==> config.mk <==
export PLATFORM = asap7
export DESIGN_NAME = mem_loader
export DESIGN_NICKNAME = d
export VERILOG_FILES = /design/src/rtl/mem_loader.sv
export SDC_FILE = /design/constraint.sdc
export NUM_CORES = 1
export LEC_CHECK = 0
export BUFFER_PORTS_ARGS = -buffer_cell BUFx2_ASAP7_75t_R
export CORE_ASPECT_RATIO = 0.8
export CORE_MARGIN = 1
export CORE_UTILIZATION = 60
export CORNER = TC
export DETAILED_ROUTE_END_ITERATION = 8
export PLACE_DENSITY = 0.86
export REMOVE_ABC_BUFFERS = 1
export SYNTH_ARGS = -nofsm -noshare
export SYNTH_HDL_FRONTEND = slang
export SYNTH_SLANG_ARGS = --single-unit
==> constraint.sdc <==
# times in ps, capacitances in fF
create_clock -name clk -period 423 [get_ports clk]
set_input_delay 126.9 -clock clk [delete_from_list [all_inputs] [get_ports clk]]
set_output_delay 126.9 -clock clk [all_outputs]
set_load 2 [all_outputs]
==> src/rtl/mem_loader.sv <==
// mem_loader: boot loader that assembles a little-endian byte stream into words,
// writes them to the core's memory and holds the core in reset until the image is in.
module mem_loader #(
    parameter int                ADDR_W = 13,
    parameter int                DATA_W = 18,
    parameter logic [ADDR_W-1:0] BASE   = '0
) (
    input  logic              clk,
    input  logic              reset,
    input  logic              start,
    input  logic              in_valid,
    input  logic [7:0]        in_data,
    output logic              in_ready,
    output logic [ADDR_W-1:0] mem_addr,
    output logic [DATA_W-1:0] mem_data,
    output logic              mem_wr,
    output logic              core_hold,
    output logic              done,
    output logic              err
);
    typedef enum logic [2:0] {HDR_LO, HDR_HI, B0, B1, B2, WR, DONE, ERR} state_t;
    state_t            state_q, state_d;
    logic [7:0]        lo_q, lo_d, b0_q, b0_d, b1_q, b1_d;
    logic [12:0]       n_q, n_d, cnt_q, cnt_d;
    logic [ADDR_W-1:0] addr_q, addr_d;
    logic [DATA_W-1:0] data_q, data_d;
    logic              xfer;
    always_ff @(posedge clk or negedge reset) begin
        if (!reset) begin
            state_q <= HDR_LO;
            lo_q    <= '0;
            b0_q    <= '0;
            b1_q    <= '0;
            n_q     <= '0;
            cnt_q   <= '0;
            addr_q  <= BASE;
            data_q  <= '0;
        end else begin
            state_q <= state_d;
            lo_q    <= lo_d;
            b0_q    <= b0_d;
            b1_q    <= b1_d;
            n_q     <= n_d;
            cnt_q   <= cnt_d;
            addr_q  <= addr_d;
            data_q  <= data_d;
        end
    end
    // Outputs decode registered state only, so reset drops mem_wr asynchronously.
    assign in_ready  = state_q inside {HDR_LO, HDR_HI, B0, B1, B2};
    assign mem_wr    = state_q == WR;
    assign core_hold = state_q != DONE;
    assign done      = state_q == DONE;
    assign err       = state_q == ERR;
    assign mem_addr  = addr_q;
    assign mem_data  = data_q;
    assign xfer      = in_valid && in_ready;
    always_comb begin
        state_d = state_q;
        lo_d    = lo_q;
        b0_d    = b0_q;
        b1_d    = b1_q;
        n_d     = n_q;
        cnt_d   = cnt_q;
        addr_d  = addr_q;
        data_d  = data_q;
        case (state_q)
            HDR_LO: if (xfer) begin
                lo_d    = in_data;
                state_d = HDR_HI;
            end
            HDR_HI: if (xfer) begin
                n_d     = {in_data[4:0], lo_q};
                state_d = |in_data[7:5] ? ERR : ({in_data[4:0], lo_q} == 13'd0 ? DONE : B0);
            end
            B0: if (xfer) begin
                b0_d    = in_data;
                state_d = B1;
            end
            B1: if (xfer) begin
                b1_d    = in_data;
                state_d = B2;
            end
            B2: if (xfer) begin
                data_d  = DATA_W'({in_data, b1_q, b0_q});
                state_d = WR;
            end
            WR: begin
                cnt_d   = cnt_q + 13'd1;
                addr_d  = addr_q + ADDR_W'(1);
                state_d = (cnt_q + 13'd1 == n_q) ? DONE : B0;
            end
            DONE, ERR: if (start) begin
                cnt_d   = '0;
                addr_d  = BASE;
                state_d = HDR_LO;
            end
            default: state_d = HDR_LO;
        endcase
    end
endmodule

==> asap7_excerpts/config.mk <==
# Some lines of asap7/config.mk
# A value set with ?= is a default, which the design's own settings replace.
export DONT_USE_CELLS          = *x1p*_ASAP7* *xp*_ASAP7*
export DONT_USE_CELLS          += SDF* ICG*
export PLACE_DENSITY ?= 0.60
export MIN_ROUTING_LAYER       ?= M2
export MIN_CLK_ROUTING_LAYER   ?= M4
export MAX_ROUTING_LAYER       ?= M7
==> asap7_excerpts/tech.lef <==
# Some lines of asap7/lef/asap7_tech_1x_201209.lef
LAYER M2
  TYPE ROUTING ;
  DIRECTION HORIZONTAL ;
  WIDTH 0.018 ;
  PITCH 0.045 0.036 ;
END M2
LAYER M3
  TYPE ROUTING ;
  DIRECTION VERTICAL ;
  PITCH 0.036 ;
  WIDTH 0.018 ;
END M3
LAYER M4
  TYPE ROUTING ;
  DIRECTION HORIZONTAL ;
  PITCH 0.048 ;
  WIDTH 0.024 ;
END M4
LAYER M5
  TYPE ROUTING ;
  DIRECTION VERTICAL ;
  PITCH 0.048 ;
  WIDTH 0.024 ;
END M5
LAYER M6
  TYPE ROUTING ;
  DIRECTION HORIZONTAL ;
  PITCH 0.064 ;
  WIDTH 0.032 ;
END M6
LAYER M7
  TYPE ROUTING ;
  DIRECTION VERTICAL ;
  PITCH 0.064 ;
  WIDTH 0.032 ;
  TYPE ROUTING ;
  DIRECTION VERTICAL ;
END M7
# Some lines of asap7/lef/asap7sc7p5t_28_R_1x_220121a.lef
SITE asap7sc7p5t
  CLASS CORE ;
  SIZE 0.054 BY 0.270 ;
END asap7sc7p5t
==> asap7_excerpts/setRC.tcl <==
# Some lines of asap7/setRC.tcl
# Resistance in kohm and capacitance in fF, per um of wire. Final timing uses extracted values instead.
set_layer_rc -layer M2 -resistance 4.62311E-02 -capacitance 1.84542E-01
set_layer_rc -layer M3 -resistance 3.63251E-02 -capacitance 1.53955E-01
set_layer_rc -layer M4 -resistance 2.03083E-02 -capacitance 1.89434E-01
set_layer_rc -layer M5 -resistance 1.93005E-02 -capacitance 1.71593E-01
set_layer_rc -layer M6 -resistance 1.18619E-02 -capacitance 1.76146E-01
set_layer_rc -layer M7 -resistance 1.25311E-02 -capacitance 1.47030E-01
set_wire_rc -signal -resistance 3.23151E-02 -capacitance 1.73323E-01
set_wire_rc -clock -resistance 5.13971E-02 -capacitance 1.44549E-01
==> asap7_excerpts/cells.lib <==
/* Parts of the Liberty data used for synthesis and timing (excerpt, values as in the source). It
   holds, for a selection of cell families, the type with the most instances after synthesis of the
   first run. Some cells of the worst setup path after synthesis of the first run are included. Some
   of that path's arcs have their delay table, with only the index points near the path's slews and
   loads. Further tables are examples, with their first few index points only. All files have the
   units and conditions of the first. Everything else is left out. */
/* asap7/lib/NLDM/asap7sc7p5t_AO_RVT_TT_nldm_211120.lib.gz */
library (asap7sc7p5t_AO_RVT_TT_nldm_211120) {
  delay_model : table_lookup;
  capacitive_load_unit (1,ff);
  leakage_power_unit : "1pW";
  time_unit : "1ps";
  voltage_unit : "1V";
  nom_temperature : 25;
  nom_voltage : 0.7;
  operating_conditions (PVT_0P7V_25C) {
    process : 1;
    temperature : 25;
    voltage : 0.7;
  }
  power_lut_template (power_template_7x7_x1) {
    variable_1 : input_transition_time;
    variable_2 : total_output_net_capacitance;
  }
  cell (AO21x1_ASAP7_75t_R) {
    area : 0.08748;
    leakage_power () {
      value : 121.333;
    }
    pin (Y) {
      direction : output;
      function : "(A1 * A2) + (B)";
      max_capacitance : 46.08;
      internal_power () {
        related_pin : "B";
        when : "(!A1 * !A2)";
        rise_power (power_template_7x7_x1) {
          index_1 ("5, 10");
          index_2 ("0.72, 1.44, 2.88");
          values ( \
            "0.101072, 0.105126, 0.108445", \
            "0.096912, 0.100737, 0.104178" \
          );
        }
      }
    }
    pin (A1) {
      direction : input;
      capacitance : 0.556025;
      rise_capacitance : 0.556025;
      fall_capacitance : 0.547479;
    }
    pin (A2) {
      direction : input;
      capacitance : 0.57002;
      rise_capacitance : 0.57002;
      fall_capacitance : 0.56961;
    }
    pin (B) {
      direction : input;
      capacitance : 0.570737;
      rise_capacitance : 0.56451;
      fall_capacitance : 0.570737;
    }
  }
}
/* asap7/lib/NLDM/asap7sc7p5t_INVBUF_RVT_TT_nldm_220122.lib.gz */
library (asap7sc7p5t_INVBUF_RVT_TT_nldm_211120) {
  lu_table_template (delay_template_7x7_x1) {
    variable_1 : input_net_transition;
    variable_2 : total_output_net_capacitance;
  }
  cell (BUFx2_ASAP7_75t_R) {
    area : 0.0729;
    pin (Y) {
      direction : output;
      function : "A";
      max_capacitance : 92.16;
      timing () {
        related_pin : "A";
        timing_sense : positive_unate;
        timing_type : combinational;
        cell_rise (delay_template_7x7_x1) {
          index_1 ("10, 20");
          index_2 ("5.76, 11.52");
          values ( \
            "28.3809, 39.8884", \
            "31.5351, 43.0399" \
          );
        }
      }
    }
    pin (A) {
      direction : input;
      capacitance : 0.534279;
      rise_capacitance : 0.534279;
      fall_capacitance : 0.53423;
    }
  }
  cell (INVx1_ASAP7_75t_R) {
    area : 0.04374;
    leakage_power () {
      value : 51.1588;
    }
    pin (Y) {
      direction : output;
      function : "!A";
      max_capacitance : 46.08;
      timing () {
        related_pin : "A";
        timing_sense : negative_unate;
        timing_type : combinational;
        cell_fall (delay_template_7x7_x1) {
          index_1 ("40, 80");
          index_2 ("2.88, 5.76");
          values ( \
            "24.5832, 35.049", \
            "33.1966, 47.1425" \
          );
        }
      }
    }
    pin (A) {
      direction : input;
      capacitance : 0.619928;
      rise_capacitance : 0.619928;
      fall_capacitance : 0.619647;
    }
  }
}
/* asap7/lib/NLDM/asap7sc7p5t_SEQ_RVT_TT_nldm_220123.lib */
library (asap7sc7p5t_SEQ_RVT_TT_nldm_220123) {
  lu_table_template (delay_template_7x7) {
    variable_1 : input_net_transition;
    variable_2 : total_output_net_capacitance;
  }
  power_lut_template (passive_power_template_7x1) {
    variable_1 : input_transition_time;
  }
  cell (DFFASRHQNx1_ASAP7_75t_R) {
    area : 0.37908;
    leakage_power () {
      value : 288.555;
    }
    pin (QN) {
      direction : output;
      function : "IQN";
      max_capacitance : 46.08;
      timing () {
        related_pin : "CLK";
        timing_sense : non_unate;
        timing_type : rising_edge;
        cell_rise (delay_template_7x7) {
          index_1 ("5, 10");
          index_2 ("0.72, 1.44, 2.88");
          values ( \
            "51.286, 56.4726, 65.0016", \
            "53.0107, 58.1956, 66.7304" \
          );
        }
      }
    }
    pin (CLK) {
      direction : input;
      capacitance : 0.462899;
      rise_capacitance : 0.462899;
      fall_capacitance : 0.461096;
      internal_power () {
        when : "(!D * !RESETN * !SETN * !QN)";
        rise_power (passive_power_template_7x1) {
          index_1 ("5, 10, 20");
          values ( \
            "0.267014, 0.264108, 0.259228" \
          );
        }
      }
    }
    pin (D) {
      direction : input;
      capacitance : 0.561679;
      rise_capacitance : 0.561679;
      fall_capacitance : 0.558755;
    }
    pin (RESETN) {
      direction : input;
      capacitance : 0.73979;
      rise_capacitance : 0.73979;
      fall_capacitance : 0.737324;
    }
    pin (SETN) {
      direction : input;
      capacitance : 1.07945;
      rise_capacitance : 1.07724;
      fall_capacitance : 1.07945;
    }
    ff (IQN,IQNN) {
      clear : "!SETN";
      clocked_on : "CLK";
      next_state : "!D";
      preset : "!RESETN";
    }
  }
}
/* asap7/lib/NLDM/asap7sc7p5t_SIMPLE_RVT_TT_nldm_211120.lib.gz */
library (asap7sc7p5t_SIMPLE_RVT_TT_nldm_211120) {
  lu_table_template (delay_template_7x7_x1) {
    variable_1 : input_net_transition;
    variable_2 : total_output_net_capacitance;
  }
  cell (NAND2x2_ASAP7_75t_R) {
    area : 0.1458;
    pin (Y) {
      direction : output;
      function : "(!A) + (!B)";
      max_capacitance : 92.16;
      timing () {
        related_pin : "B";
        timing_sense : negative_unate;
        timing_type : combinational;
        cell_rise (delay_template_7x7_x1) {
          index_1 ("20, 40, 80");
          index_2 ("5.76, 11.52, 23.04");
          values ( \
            "22.8014, 34.3481, 57.3793", \
            "30.0821, 42.0118, 64.8345", \
            "40.9095, 56.0028, 79.8764" \
          );
        }
      }
    }
    pin (A) {
      direction : input;
      capacitance : 1.92205;
      rise_capacitance : 1.92205;
      fall_capacitance : 1.84754;
    }
    pin (B) {
      direction : input;
      capacitance : 2.03952;
      rise_capacitance : 2.03814;
      fall_capacitance : 2.03952;
    }
  }
  cell (NOR2x1_ASAP7_75t_R) {
    area : 0.08748;
    leakage_power () {
      value : 82.0628;
    }
    pin (Y) {
      direction : output;
      function : "(!A * !B)";
      max_capacitance : 46.08;
      timing () {
        related_pin : "A";
        timing_sense : negative_unate;
        timing_type : combinational;
        cell_fall (delay_template_7x7_x1) {
          index_1 ("20, 40, 80");
          index_2 ("1.44, 2.88, 5.76");
          values ( \
            "16.4268, 21.2972, 30.6636", \
            "21.9899, 28.065, 37.7846", \
            "29.4085, 37.7984, 50.833" \
          );
        }
      }
    }
    pin (A) {
      direction : input;
      capacitance : 1.00136;
      rise_capacitance : 0.963743;
      fall_capacitance : 1.00136;
    }
    pin (B) {
      direction : input;
      capacitance : 1.01718;
      rise_capacitance : 1.01718;
      fall_capacitance : 1.01471;
    }
  }
}
# Yosys cells after proc, flatten, opt, wreduce, memory -nomap -nowiden
# Cells that the tools add are included.
# totals
reg_bits	84
latch_bits	0
ramBits	0
rom_bits	0
input_bits	12
output_inout_bits	36
word_cells	52
mem_count	0
# op_classes
addsub	2
n_mul	0
div_mod_pow	0
n_lt_le_gt_ge	0
n_eq_ne	15
n_shift	0
n_mux	13
n_bitwise	0
n_reduce_logical	14
# op_table
op	count
one-hot mux 13 bit (2 select lines)	2
two-way mux 3 bit	9
adder 13 x 1 -> 13 bit (second input constant)	2
one-hot mux 3 bit (7 select lines)	1
== test 13 bit	1
logical NOT 13 bit	1
two-way mux 13 bit	1
== test 3 bit (second input constant)	4
!= test 2 bit (second input constant)	6
AND reduction 2 bit	6
== test 3 x 2 -> 1 bit (second input constant)	2
AND reduction 6 bit	1
nonzero test 5 bit	1
== test 3 x 1 -> 1 bit (second input constant)	1
logical NOT 3 bit	1
!= test 3 bit (second input constant)	1
OR reduction 3 bit	1
nonzero test 2 bit	1
OR reduction 2 bit	1
logical AND 1 bit	1

# Longest topological paths before layout
# Gate-level depths: netlist of the first run.
# logic_depth
ltp_word	5
mapped_depth	8
depth_no_buf	6

# Least setup slack after synthesis of the first run
# Ideal clock, no wire load.
# synth_timing
path_type	register to output
from	register state_q[2]
to	output mem_wr
arrival_ps	213.9
slack_ps	82.2
stages_incl_launch_ff	6
n_path_buf	2
cell_sequence	DFFASRHQNx1 -> BUFx2 -> NOR2x1 -> NAND2x2 -> INVx1 -> BUFx2
# synth_via
elab_chain_len	1
# synth_lines
item	line	text
from (decl)	22	state_t state_q, state_d;
from (signal assigned)	39	state_q <= state_d;
== test 3 bit	51	assign mem_wr = state_q == WR;
to (decl)	16	output logic mem_wr,
# No other way between the ends.

# Worst setup path after layout of the first run
# layout_timing
from	register state_q[1]
to	output mem_wr
# The elaborated chain is that of the path after synthesis.

# The excerpt's cells in the synthesized netlist of the first run
# synth_cell_usage
lib_cell	count	area_um2
DFFASRHQNx1	84	31.843
INVx1	52	2.274
AO21x1	51	4.461
NOR2x1	36	3.149
BUFx2	22	1.604
NAND2x2	1	0.146
other types (25)	195	20.368
total	441	63.846

# Slew, load and delay along the worst setup path after synthesis of the first run
# Ideal clock, no wire load.
# synth_path_start
path_type	register to output
launch_clk_at_ps	0.0
# synth_path_arcs
lib_cell	pins	edges	input_slew_ps	output_load_fF	cell_delay_ps	t_out_ps
DFFASRHQNx1	CLK -> QN	rise -> rise	0.0	0.53	48.2	48.2
BUFx2	A -> Y	rise -> rise	17.2	6.89	32.9	81.1
NOR2x1	A -> Y	rise -> fall	33.8	3.68	28.6	109.8
NAND2x2	B -> Y	fall -> rise	34.1	9.36	35.3	145.1
INVx1	A -> Y	rise -> fall	48.3	3.77	29.9	174.9
BUFx2	A -> Y	fall -> fall	35.1	6.87	38.9	213.9
# synth_capture
arrival_ps	213.9
t_required_ps	296.1
slack_ps	82.2

==> results of run 1 <==
placed cells by master (no fill, tap or decap), types with 4 or more instances in the layout:
master	Yosys	final
TIEHIx1	1	84
AO21x1	51	51
OA21x2	33	33
AOI21x1	9	9
DFFASRHQNx1	84	84
XNOR2x2	13	13
OA211x2	4	4
OR3x1	15	15
BUFx4	0	9
OAI21x1	11	11
AND2x2	16	16
INVx1	52	52
NAND2x1	33	33
OR2x2	8	8
BUFx2	22	47
XOR2x2	5	5
NOR2x1	36	36
OR4x1	11	11
BUFx3	1	6
AND3x1	19	19
through the flow:
step | power, mW | hold slack (ps) | cell area (um2)
floorplan | 0.783 | 58.1 | 65.5
global placement | 0.874 | 60.6 | 71.4
detailed placement | 0.884 | 60.1 | 71.4
CTS | 1.03 | 59.1 | 73.2
global route | 1.06 | 59.5 | 73.2
finish | 1.03 | 58.6 | 73.2
cells by family after synthesis:
group / Yosys count / synth area share
compound gates: 115 / 0.182
xor+xnor: 18 / 0.0452
buf+inv: 77 / 0.0667
flops: 84 / 0.499
other cells: 1 / 0.000685
simple gates: 146 / 0.207
area by class of cell:
class                   count  share of cell area
multi-input cells         279               0.378
flip-flops and latches     84               0.435
clock buffers              12              0.0201
well taps                  66              0.0263
repair buffers             54              0.0560
inverters                  52              0.0311
clock inverters             3             0.00319
tie cells                  84              0.0502
flip-flops by register name, indices dropped and copies added, names as in the netlist:
| name | cells |
|---|---|
| mem_addr | 13 |
| mem_data | 18 |
| state_q | 3 |
| b1_q | 8 |
| n_q | 13 |
| cnt_q | 13 |
| b0_q | 8 |
| lo_q | 8 |
path summary, 6_finish.rpt:
kind | start | slack [ps] | endpoint
worst max-delay path | state_q[1] | 26 | mem_wr
worst min-delay path | n_q[3] | 59 | n_q[3]
max in group asynchronous | reset | 242 | mem_addr[6]
worst max register to register | cnt_q[0] | 58 | state_q[2]
min in group asynchronous | reset | 76 | cnt_q[6]
worst min register to register | n_q[3] | 59 | n_q[3]
routing by layer:
| metal | global-route usage | up-vias | wire (um) |
|---|---|---|---|
| M1 | - | 1609 | - |
| M2 | 0.215 | 2321 | 400 |
| M3 | 0.194 | 236 | 559 |
| M4 | 0.0257 | 35 | 99 |
| M5 | 0.0259 | 0 | 34 |
| M6 | 0 | 0 | 0 |
| M7 | 0 | - | 0 |
power by group:
group / switching, mW / leakage [nW] / internal (mW) / total [mW]
Combinational: 0.219 / 32.0 / 0.231 / 0.450
Clock: 0.0774 / 2.11 / 0.0669 / 0.144
Sequential: 0.0842 / 14.1 / 0.347 / 0.431
worst max-delay path: cells and delay by family (launching register included):
| kind | cells | cell delay, ps |
|---|---|---|
| buffers and inverters | 3 | 85 |
| and+or+nand+nor | 1 | 37 |
| DFF | 1 | 78 |
==> impl_metrics.tcl, run 1 <==
set metrics [dict create \
    max_cap_viol_count 0 \
    crit_fanout 10 \
    core_um2 102 \
    ys_seq_area_frac 0.499 \
    vias_per_cell 6.63 \
    dp_hpwl_um 804 \
    p_leak_nw 48.3 \
    regArea_um2 31.8 \
    grt_pass1_wl_um 1860 \
    die-area_um2 152 \
    gp_congestion 0.573 \
    timing.final.ws_setup_ps 26.3 \
    synthCells 441 \
    routedWlPerCell_um 1.73 \
    setup.worst_path.end_class "output port" \
    clk_pin_slew_ps 25 \
    synth.area.top_cells "DFFASRHQNx1 50%, AO21x1 7.0%, OA21x2 5.3%, NOR2x1 4.9%, NAND2x1 4.5%" \
    grt_pass1_vias 4046 \
    grt_max_degree 62 \
    multiInputGateArea_um2 27.7 \
    cts_htree_levels 3 \
    layoutNonFillerInstCount 634 \
    port-buffer-count 47 \
    min_path_cells 1 \
    n_antenna_cell 0 \
    period_needed_ps 397 \
    finalSetupViolCount 0 \
    critPathKind "reg2out" \
    drc 0 \
    final_core_util 0.714 \
    async_flop_share 1.00 \
    required_ps 296 \
    drive_gt1_frac 0.268 \
    hold_violations 0 \
    cts_setup_buffers 1 \
    max_freq_ghz 2.52 \
    grtUsageTotal 0.0940 \
    yosys-top-cells-count "84 x DFFASRHQNx1, 52 x INVx1, 51 x AO21x1" \
    irDropWorstVdd_v 0.00370 \
    finalSetupTns_ps 0 \
    ys_types 31 \
    die_x_um 13.5 \
    clkSinkCount 84 \
    die_y_um 11.2 \
    yosysMostFrequentCell "DFFASRHQNx1" \
    r2r_cells 6 \
    synth_area_leader_cell "DFFASRHQNx1" \
    post-place-cells 618 \
    drtAntennaViolNets 0 \
    synth_area_um2 63.8 \
    critPathSlowestCell "DFFASRHQNx1" \
    area_delta_synth_final_pct 14.7 \
    avgSynthCellArea_um2 0.145 \
    layout.nets 576 \
    relSlewSlack 0.522 \
    ys_seq_elements 84 \
    yosysWarnings 1 \
    drt_iter0_drc 101 \
    wirelength_um 1090 \
    rows 33 \
    netlist.area_leader.share 0.499 \
    slowest_delay_ps 78 \
    power.density_nw_per_um2 14000 \
    tightest_slew_ps 153 \
    fin_crit_sh 0.938 \
    preCtsSetupSlack_ps 51.2 \
    hold_buffers 0 \
    num_vias 4201 \
    initial_core_util 0.623 \
    path_cells "BUFx3 > NAND2x2 > INVx1 > BUFx2" \
    n_fill_cell 505 \
    hp-class "reg2reg" \
    num_io_pins 48 \
    cts_made_buffers 9 \
    grt_overflow 0 \
    cts_root_buffer "BUFx4" \
    synth-main-ff-cell "DFFASRHQNx1" \
    clk_latency_ps 63 \
    crit_arrival_ps 270 \
    critPathLaunchType "flip-flop" \
    final_max_slew_viol_count 0 \
    cts_tree "built" \
    rsz0062_at_grt "false" \
    fin_skew_ps 3.98 \
    cts_resized 0 \
    clockBufferDepth 2 \
    drt_first_pass_iters 2 \
    status "finished, final reports clean" \
]
No activity file was read; power rests on OpenSTA's default activity.
==> run 2, diff against run 1 <==
--- a/config.mk
+++ b/config.mk
@@ -13,6 +13,7 @@
 export DETAILED_ROUTE_END_ITERATION = 8
 export PLACE_DENSITY = 0.86
 export REMOVE_ABC_BUFFERS = 1
+export SETUP_SLACK_MARGIN = 40.0
 export SYNTH_ARGS = -nofsm -noshare
 export SYNTH_HDL_FRONTEND = slang
 export SYNTH_SLANG_ARGS = --single-unit
==> run 2 against run 1 <==
Design area up 0.24%. Critical path type is now reg2reg. Clock power about the same. Final cell count up 0.32%. Critical path depth up 2. Sequential share of layout area down 0.10 points. Die area unchanged. Maximum frequency up 9.0%. Register-to-register slack about the same. Critical endpoint is now state_q[2].
==> impl_metrics.tcl, run 2 (synthesis gave the netlist of run 1 again) <==
set metrics [dict create \
    cts_root_buffer "BUFx4" \
    rsz0062_at_grt "false" \
    drc 0 \
    irDropWorstVdd_v 0.00370 \
    tightest_slew_ps 149 \
    fin_crit_sh 0.860 \
    p_leak_nw 48.6 \
    drtAntennaViolNets 0 \
    port-buffer-count 47 \
    initial_core_util 0.623 \
    wl_m3_um 565 \
    vias_per_cell 6.62 \
    drt_first_pass_iters 4 \
    grt_max_degree 62 \
    num_io_pins 48 \
    grt_pass1_wl_um 1870 \
    layout.nets 578 \
    critPathLaunchType "flip-flop" \
    grt_overflow 0 \
    wl_m4_um 106 \
    num_vias 4208 \
    clk_pin_slew_ps 24 \
    finalSetupTns_ps 0 \
    die-area_um2 152 \
    setup.worst_path.end_class "flip-flop" \
    required_ps 473 \
    cts_tree "built" \
    final_max_slew_viol_count 0 \
    die_x_um 13.5 \
    gp_congestion 0.573 \
    reg2reg_from "cnt_q[0]" \
    cts_htree_levels 3 \
    largest_reg_flops 18 \
    most-common-layout-cells "84 x DFFASRHQNx1, 84 x TIEHIx1, 52 x INVx1" \
    clk_latency_ps 63 \
    rrSetupSlack_ps 59 \
    hold_buffers 0 \
    wirelength_um 1100 \
    routedWlPerCell_um 1.73 \
    final_core_util 0.716 \
    relSlewSlack 0.533 \
    critPathKind "reg2reg" \
    period_needed_ps 364 \
    max_cap_viol_count 0 \
    die_y_um 11.2 \
    grtUsageTotal 0.0947 \
    holdCritStartpoint "n_q[3]" \
    status "finished, final reports clean" \
    hp-class "reg2reg" \
    crit_arrival_ps 414 \
    dp_hpwl_um 804 \
    fin_skew_ps 4.00 \
    wl_m2_um 395 \
    area_delta_synth_final_pct 15.0 \
    holdPathEnd "n_q[3]" \
    n_fill_cell 506 \
    drive_gt1_frac 0.270 \
    drt_iter0_drc 100 \
    hold_violations 0 \
    cts_made_buffers 9 \
    crit_fanout 12 \
    n_antenna_cell 0 \
    min_path_cells 1 \
    r2r_cells 6 \
    finalSetupViolCount 0 \
    r2r_end "state_q[2]" \
    max_freq_ghz 2.75 \
    power.density_nw_per_um2 14000 \
    grt_pass1_vias 4056 \
    core_um2 102 \
    clockBufferDepth 2 \
    clkSinkCount 84 \
    rows 33 \
]
## run 2: cell count changes in the layout (fill, tap and decap cells not counted)
cell / change
BUFx3: +2
## run 2: layout make-up
cell class,count,area [um2],area share
Sequential cell,84,31.8,0.434
Timing Repair Buffer,56,4.27,0.0582
Inverter,52,2.27,0.0310
Tap cell,66,1.92,0.0262
Tie cell,84,3.67,0.0501
Clock inverter,3,0.233,0.00318
Clock buffer,12,1.47,0.0201
Multi-Input combinational cell,279,27.7,0.377
## run 2: how the worst max path moves through the flow
| stage | slack (ps) | to | depth (start not counted) | from |
|---|---|---|---|---|
| floorplan | 44 | mem_addr[9] | 6 | start |
| global placement | 55 | mem_addr[9] | 7 | start |
| detailed placement | 51 | mem_addr[9] | 7 | start |
| CTS | 57 | err | 4 | state_q[0] |
| global route | 48 | err | 4 | state_q[0] |
| finish | 59 | state_q[2] | 6 | cnt_q[0] |
## run 2: routing by layer
layer,vias up,GRT usage,part of all wire
M7,-,0,0
M6,0,0,0
M5,0,0.0259,0.031
M4,34,0.0257,0.096
M3,243,0.195,0.51
M2,2318,0.218,0.36
M1,1613,-,-
## run 2: worst max-delay path, cell delays in order, from the launching register on
cell and delay, ps:
DFFASRHQNx1 89, OR4x1 80, OR3x1 52, OR2x2 33
XNOR2x2 30, AND5x1 42, AO21x2 21
## run 2: repair_timing
action                                  CTS  global route
endpoints found under the setup margin    2             0
setup buffers                             3             0
resized for setup                         0             0
## run 2: report_power, final
part	total, mW	leakage (nW)	internal (mW)	switching (mW)
Combinational	0.455	32.3	0.234	0.222
Clock	0.144	2.11	0.0669	0.0772
Sequential	0.430	14.1	0.347	0.0831
## run 2: through the flow
stage               hold WS, ps  cell area [um2]  worst slack, ps  cells  power (mW)
finish                     58.6             73.4             59.1    636        1.03
floorplan                  58.1             65.5             44.2    499       0.783
CTS                        59.1             73.4             57.1    636        1.03
global route               59.5             73.4             47.7    636        1.07
global placement           60.6             71.4             54.9    618       0.874
detailed placement         60.1             71.4             51.2    618       0.884
==> run 3, diff against run 2 <==
--- a/config.mk
+++ b/config.mk
@@ -6,10 +6,12 @@
 export NUM_CORES = 1
 export LEC_CHECK = 0
 export BUFFER_PORTS_ARGS = -buffer_cell BUFx2_ASAP7_75t_R
-export CORE_ASPECT_RATIO = 0.8
+export CAP_MARGIN = 25
+export CORE_ASPECT_RATIO = 1.75
 export CORE_MARGIN = 1
 export CORE_UTILIZATION = 60
 export CORNER = TC
+export CTS_BUF_LIST = BUFx16f_ASAP7_75t_R
 export DETAILED_ROUTE_END_ITERATION = 8
 export PLACE_DENSITY = 0.86
 export REMOVE_ABC_BUFFERS = 1
==> run 3 against run 2 <==
Sequential share of layout area shrank 1.7 points. Worst hold slack gained 2.6 ps. Global-route usage shrank 0.092 points. Combinational power grew 2%. Flip-flop and latch count is the same. Critical endpoint unchanged. Maximum frequency grew 1.0%.
==> impl_metrics.tcl, run 3 (synthesis gave the netlist of run 1 again) <==
set metrics [dict create \
    irDropWorstVdd_v 0.00473 \
    grt_overflow 0 \
    hp-class "reg2reg" \
    fin_crit_sh 0.852 \
    status "finished, final reports clean" \
    critPathLaunchType "flip-flop" \
    place_area_um2 72.7 \
    num_io_pins 48 \
    drc 0 \
    power_mw 1.15 \
    cts_tree "built" \
    required_ps 451 \
    routedWlPerCell_um 1.67 \
    hold_violations 0 \
    relSlewSlack 0.522 \
    cts_root_buffer "BUFx16f" \
    max_freq_ghz 2.78 \
    grt_max_degree 62 \
    holdCritStartpoint "n_q[1]" \
    vias_per_cell 6.42 \
    cts_htree_levels 3 \
    clk_latency_ps 49 \
    power.density_nw_per_um2 15100 \
    grtUsagem4 0.0184 \
    setup.worst_path.end_class "flip-flop" \
    wl_m4_um 79 \
    die-area_um2 153 \
    period_needed_ps 360 \
    rsz0062_at_grt "false" \
    drtAntennaViolNets 0 \
    critPathKind "reg2reg" \
    num_vias 4323 \
    tightest_slew_ps 153 \
    min_path_cells 1 \
    clockBufferDepth 2 \
    rows 50 \
    reg2reg_from "cnt_q[1]" \
    layout.nets 580 \
    crit_arrival_ps 388 \
    rrSetupSlack_ps 63 \
    p_leak_nw 52.2 \
    wirelength_um 1130 \
    r2r_end "state_q[2]" \
    port-buffer-count 47 \
    finalSetupViolCount 0 \
    drive_gt1_frac 0.274 \
    final_area_um2 76.4 \
    max_cap_viol_count 0 \
    wl_m3_um 655 \
    wl_m2_um 354 \
    grt_use_m2 0.179 \
    cts_resized 0 \
    slowest_delay_ps 81 \
    fin_skew_ps 4.32 \
    clkSinkCount 84 \
    die_x_um 9.80 \
    finalSetupTns_ps 0 \
    drt_first_pass_iters 3 \
    holdPathEnd "n_q[1]" \
    drt_iter0_drc 121 \
    hold_ws_ps 61.2 \
    grtUsageTotal 0.0938 \
    largest_reg_flops 18 \
    grt_pass1_wl_um 1870 \
    path_cells "OR4x1 > OR3x1 > OR2x2 > XNOR2x2 > AND5x1 > AO21x2" \
    die_y_um 15.6 \
    initial_core_util 0.612 \
    gr-usage-m3 0.224 \
    final_max_slew_viol_count 0 \
    dp_hpwl_um 842 \
    area_delta_synth_final_pct 19.7 \
    most-common-layout-cells "84 x DFFASRHQNx1, 84 x TIEHIx1, 52 x INVx1" \
    r2r_cells 6 \
    critPathSlowestCell "DFFASRHQNx1" \
    cts_made_buffers 9 \
    grt_busiest_layer "M3" \
    n_antenna_cell 0 \
    gp_congestion 0.569 \
    crit_fanout 12 \
    core_um2 104 \
    clk_pin_slew_ps 12 \
    grt_pass1_vias 4112 \
]
run 3: cell types whose count changed in the layout (fill, tap and decap cells not counted), sizes merged:
cell	change
INV	+4
BUF	-1
run 3: final cells by class:
type	instances	area, um2
clock inverter	7	0.642
inverter	52	2.27
fill	509	27.8
tie	84	3.67
timing repair buffer	58	4.51
sequential	84	31.8
multi-input combinational	279	27.7
clock buffer	9	2.89
tap	100	2.92
run 3: repair_timing:
action,4_1_cts,5_1_grt
hold buffers,0,0
setup buffers,0,3
endpoints found under the setup margin,0,1
run 3: power by group:
part / total, mW / internal [mW] / switching [mW]
clock network: 0.259 / 0.155 / 0.104
logic: 0.464 / 0.238 / 0.226
registers: 0.431 / 0.350 / 0.0814
run 3: per-stage QoR:
step                instances  worst slack (ps)   util
floorplan                 499              44.2      -
global placement          654              61.1  0.697
detailed placement        654              56.6  0.697
CTS                       670              46.4  0.731
global route              673              54.0  0.733
finish                    673              62.7  0.733
run 3: layer usage:
metal,vias up,part of all wire
M6,0,0
M2,2408,0.31
M5,0,0.032
M1,1618,-
M4,42,0.070
M3,255,0.58
M7,-,0
run 3: how the worst max path moves through the flow:
stage	startpoint	endpoint	slack, ps	cells after the start
6_report	cnt_q[1]	state_q[2]	63	6
5_1_grt	cnt_q[1]	state_q[2]	54	6
4_1_cts	state_q[2]	mem_wr	46	4
3_5_place_dp	start	mem_addr[6]	57	8
3_3_place_gp	start	mem_addr[3]	61	8
2_1_floorplan	start	mem_addr[9]	44	6
run 3: critical path: cells and delay by family (launching register included):
kind | cells | cell delay [ps]
and+or+nand+nor | 4 | 207
DFF | 1 | 81
xor gates and xnor gates | 1 | 30
AOI/OAI and AO/OA | 1 | 21
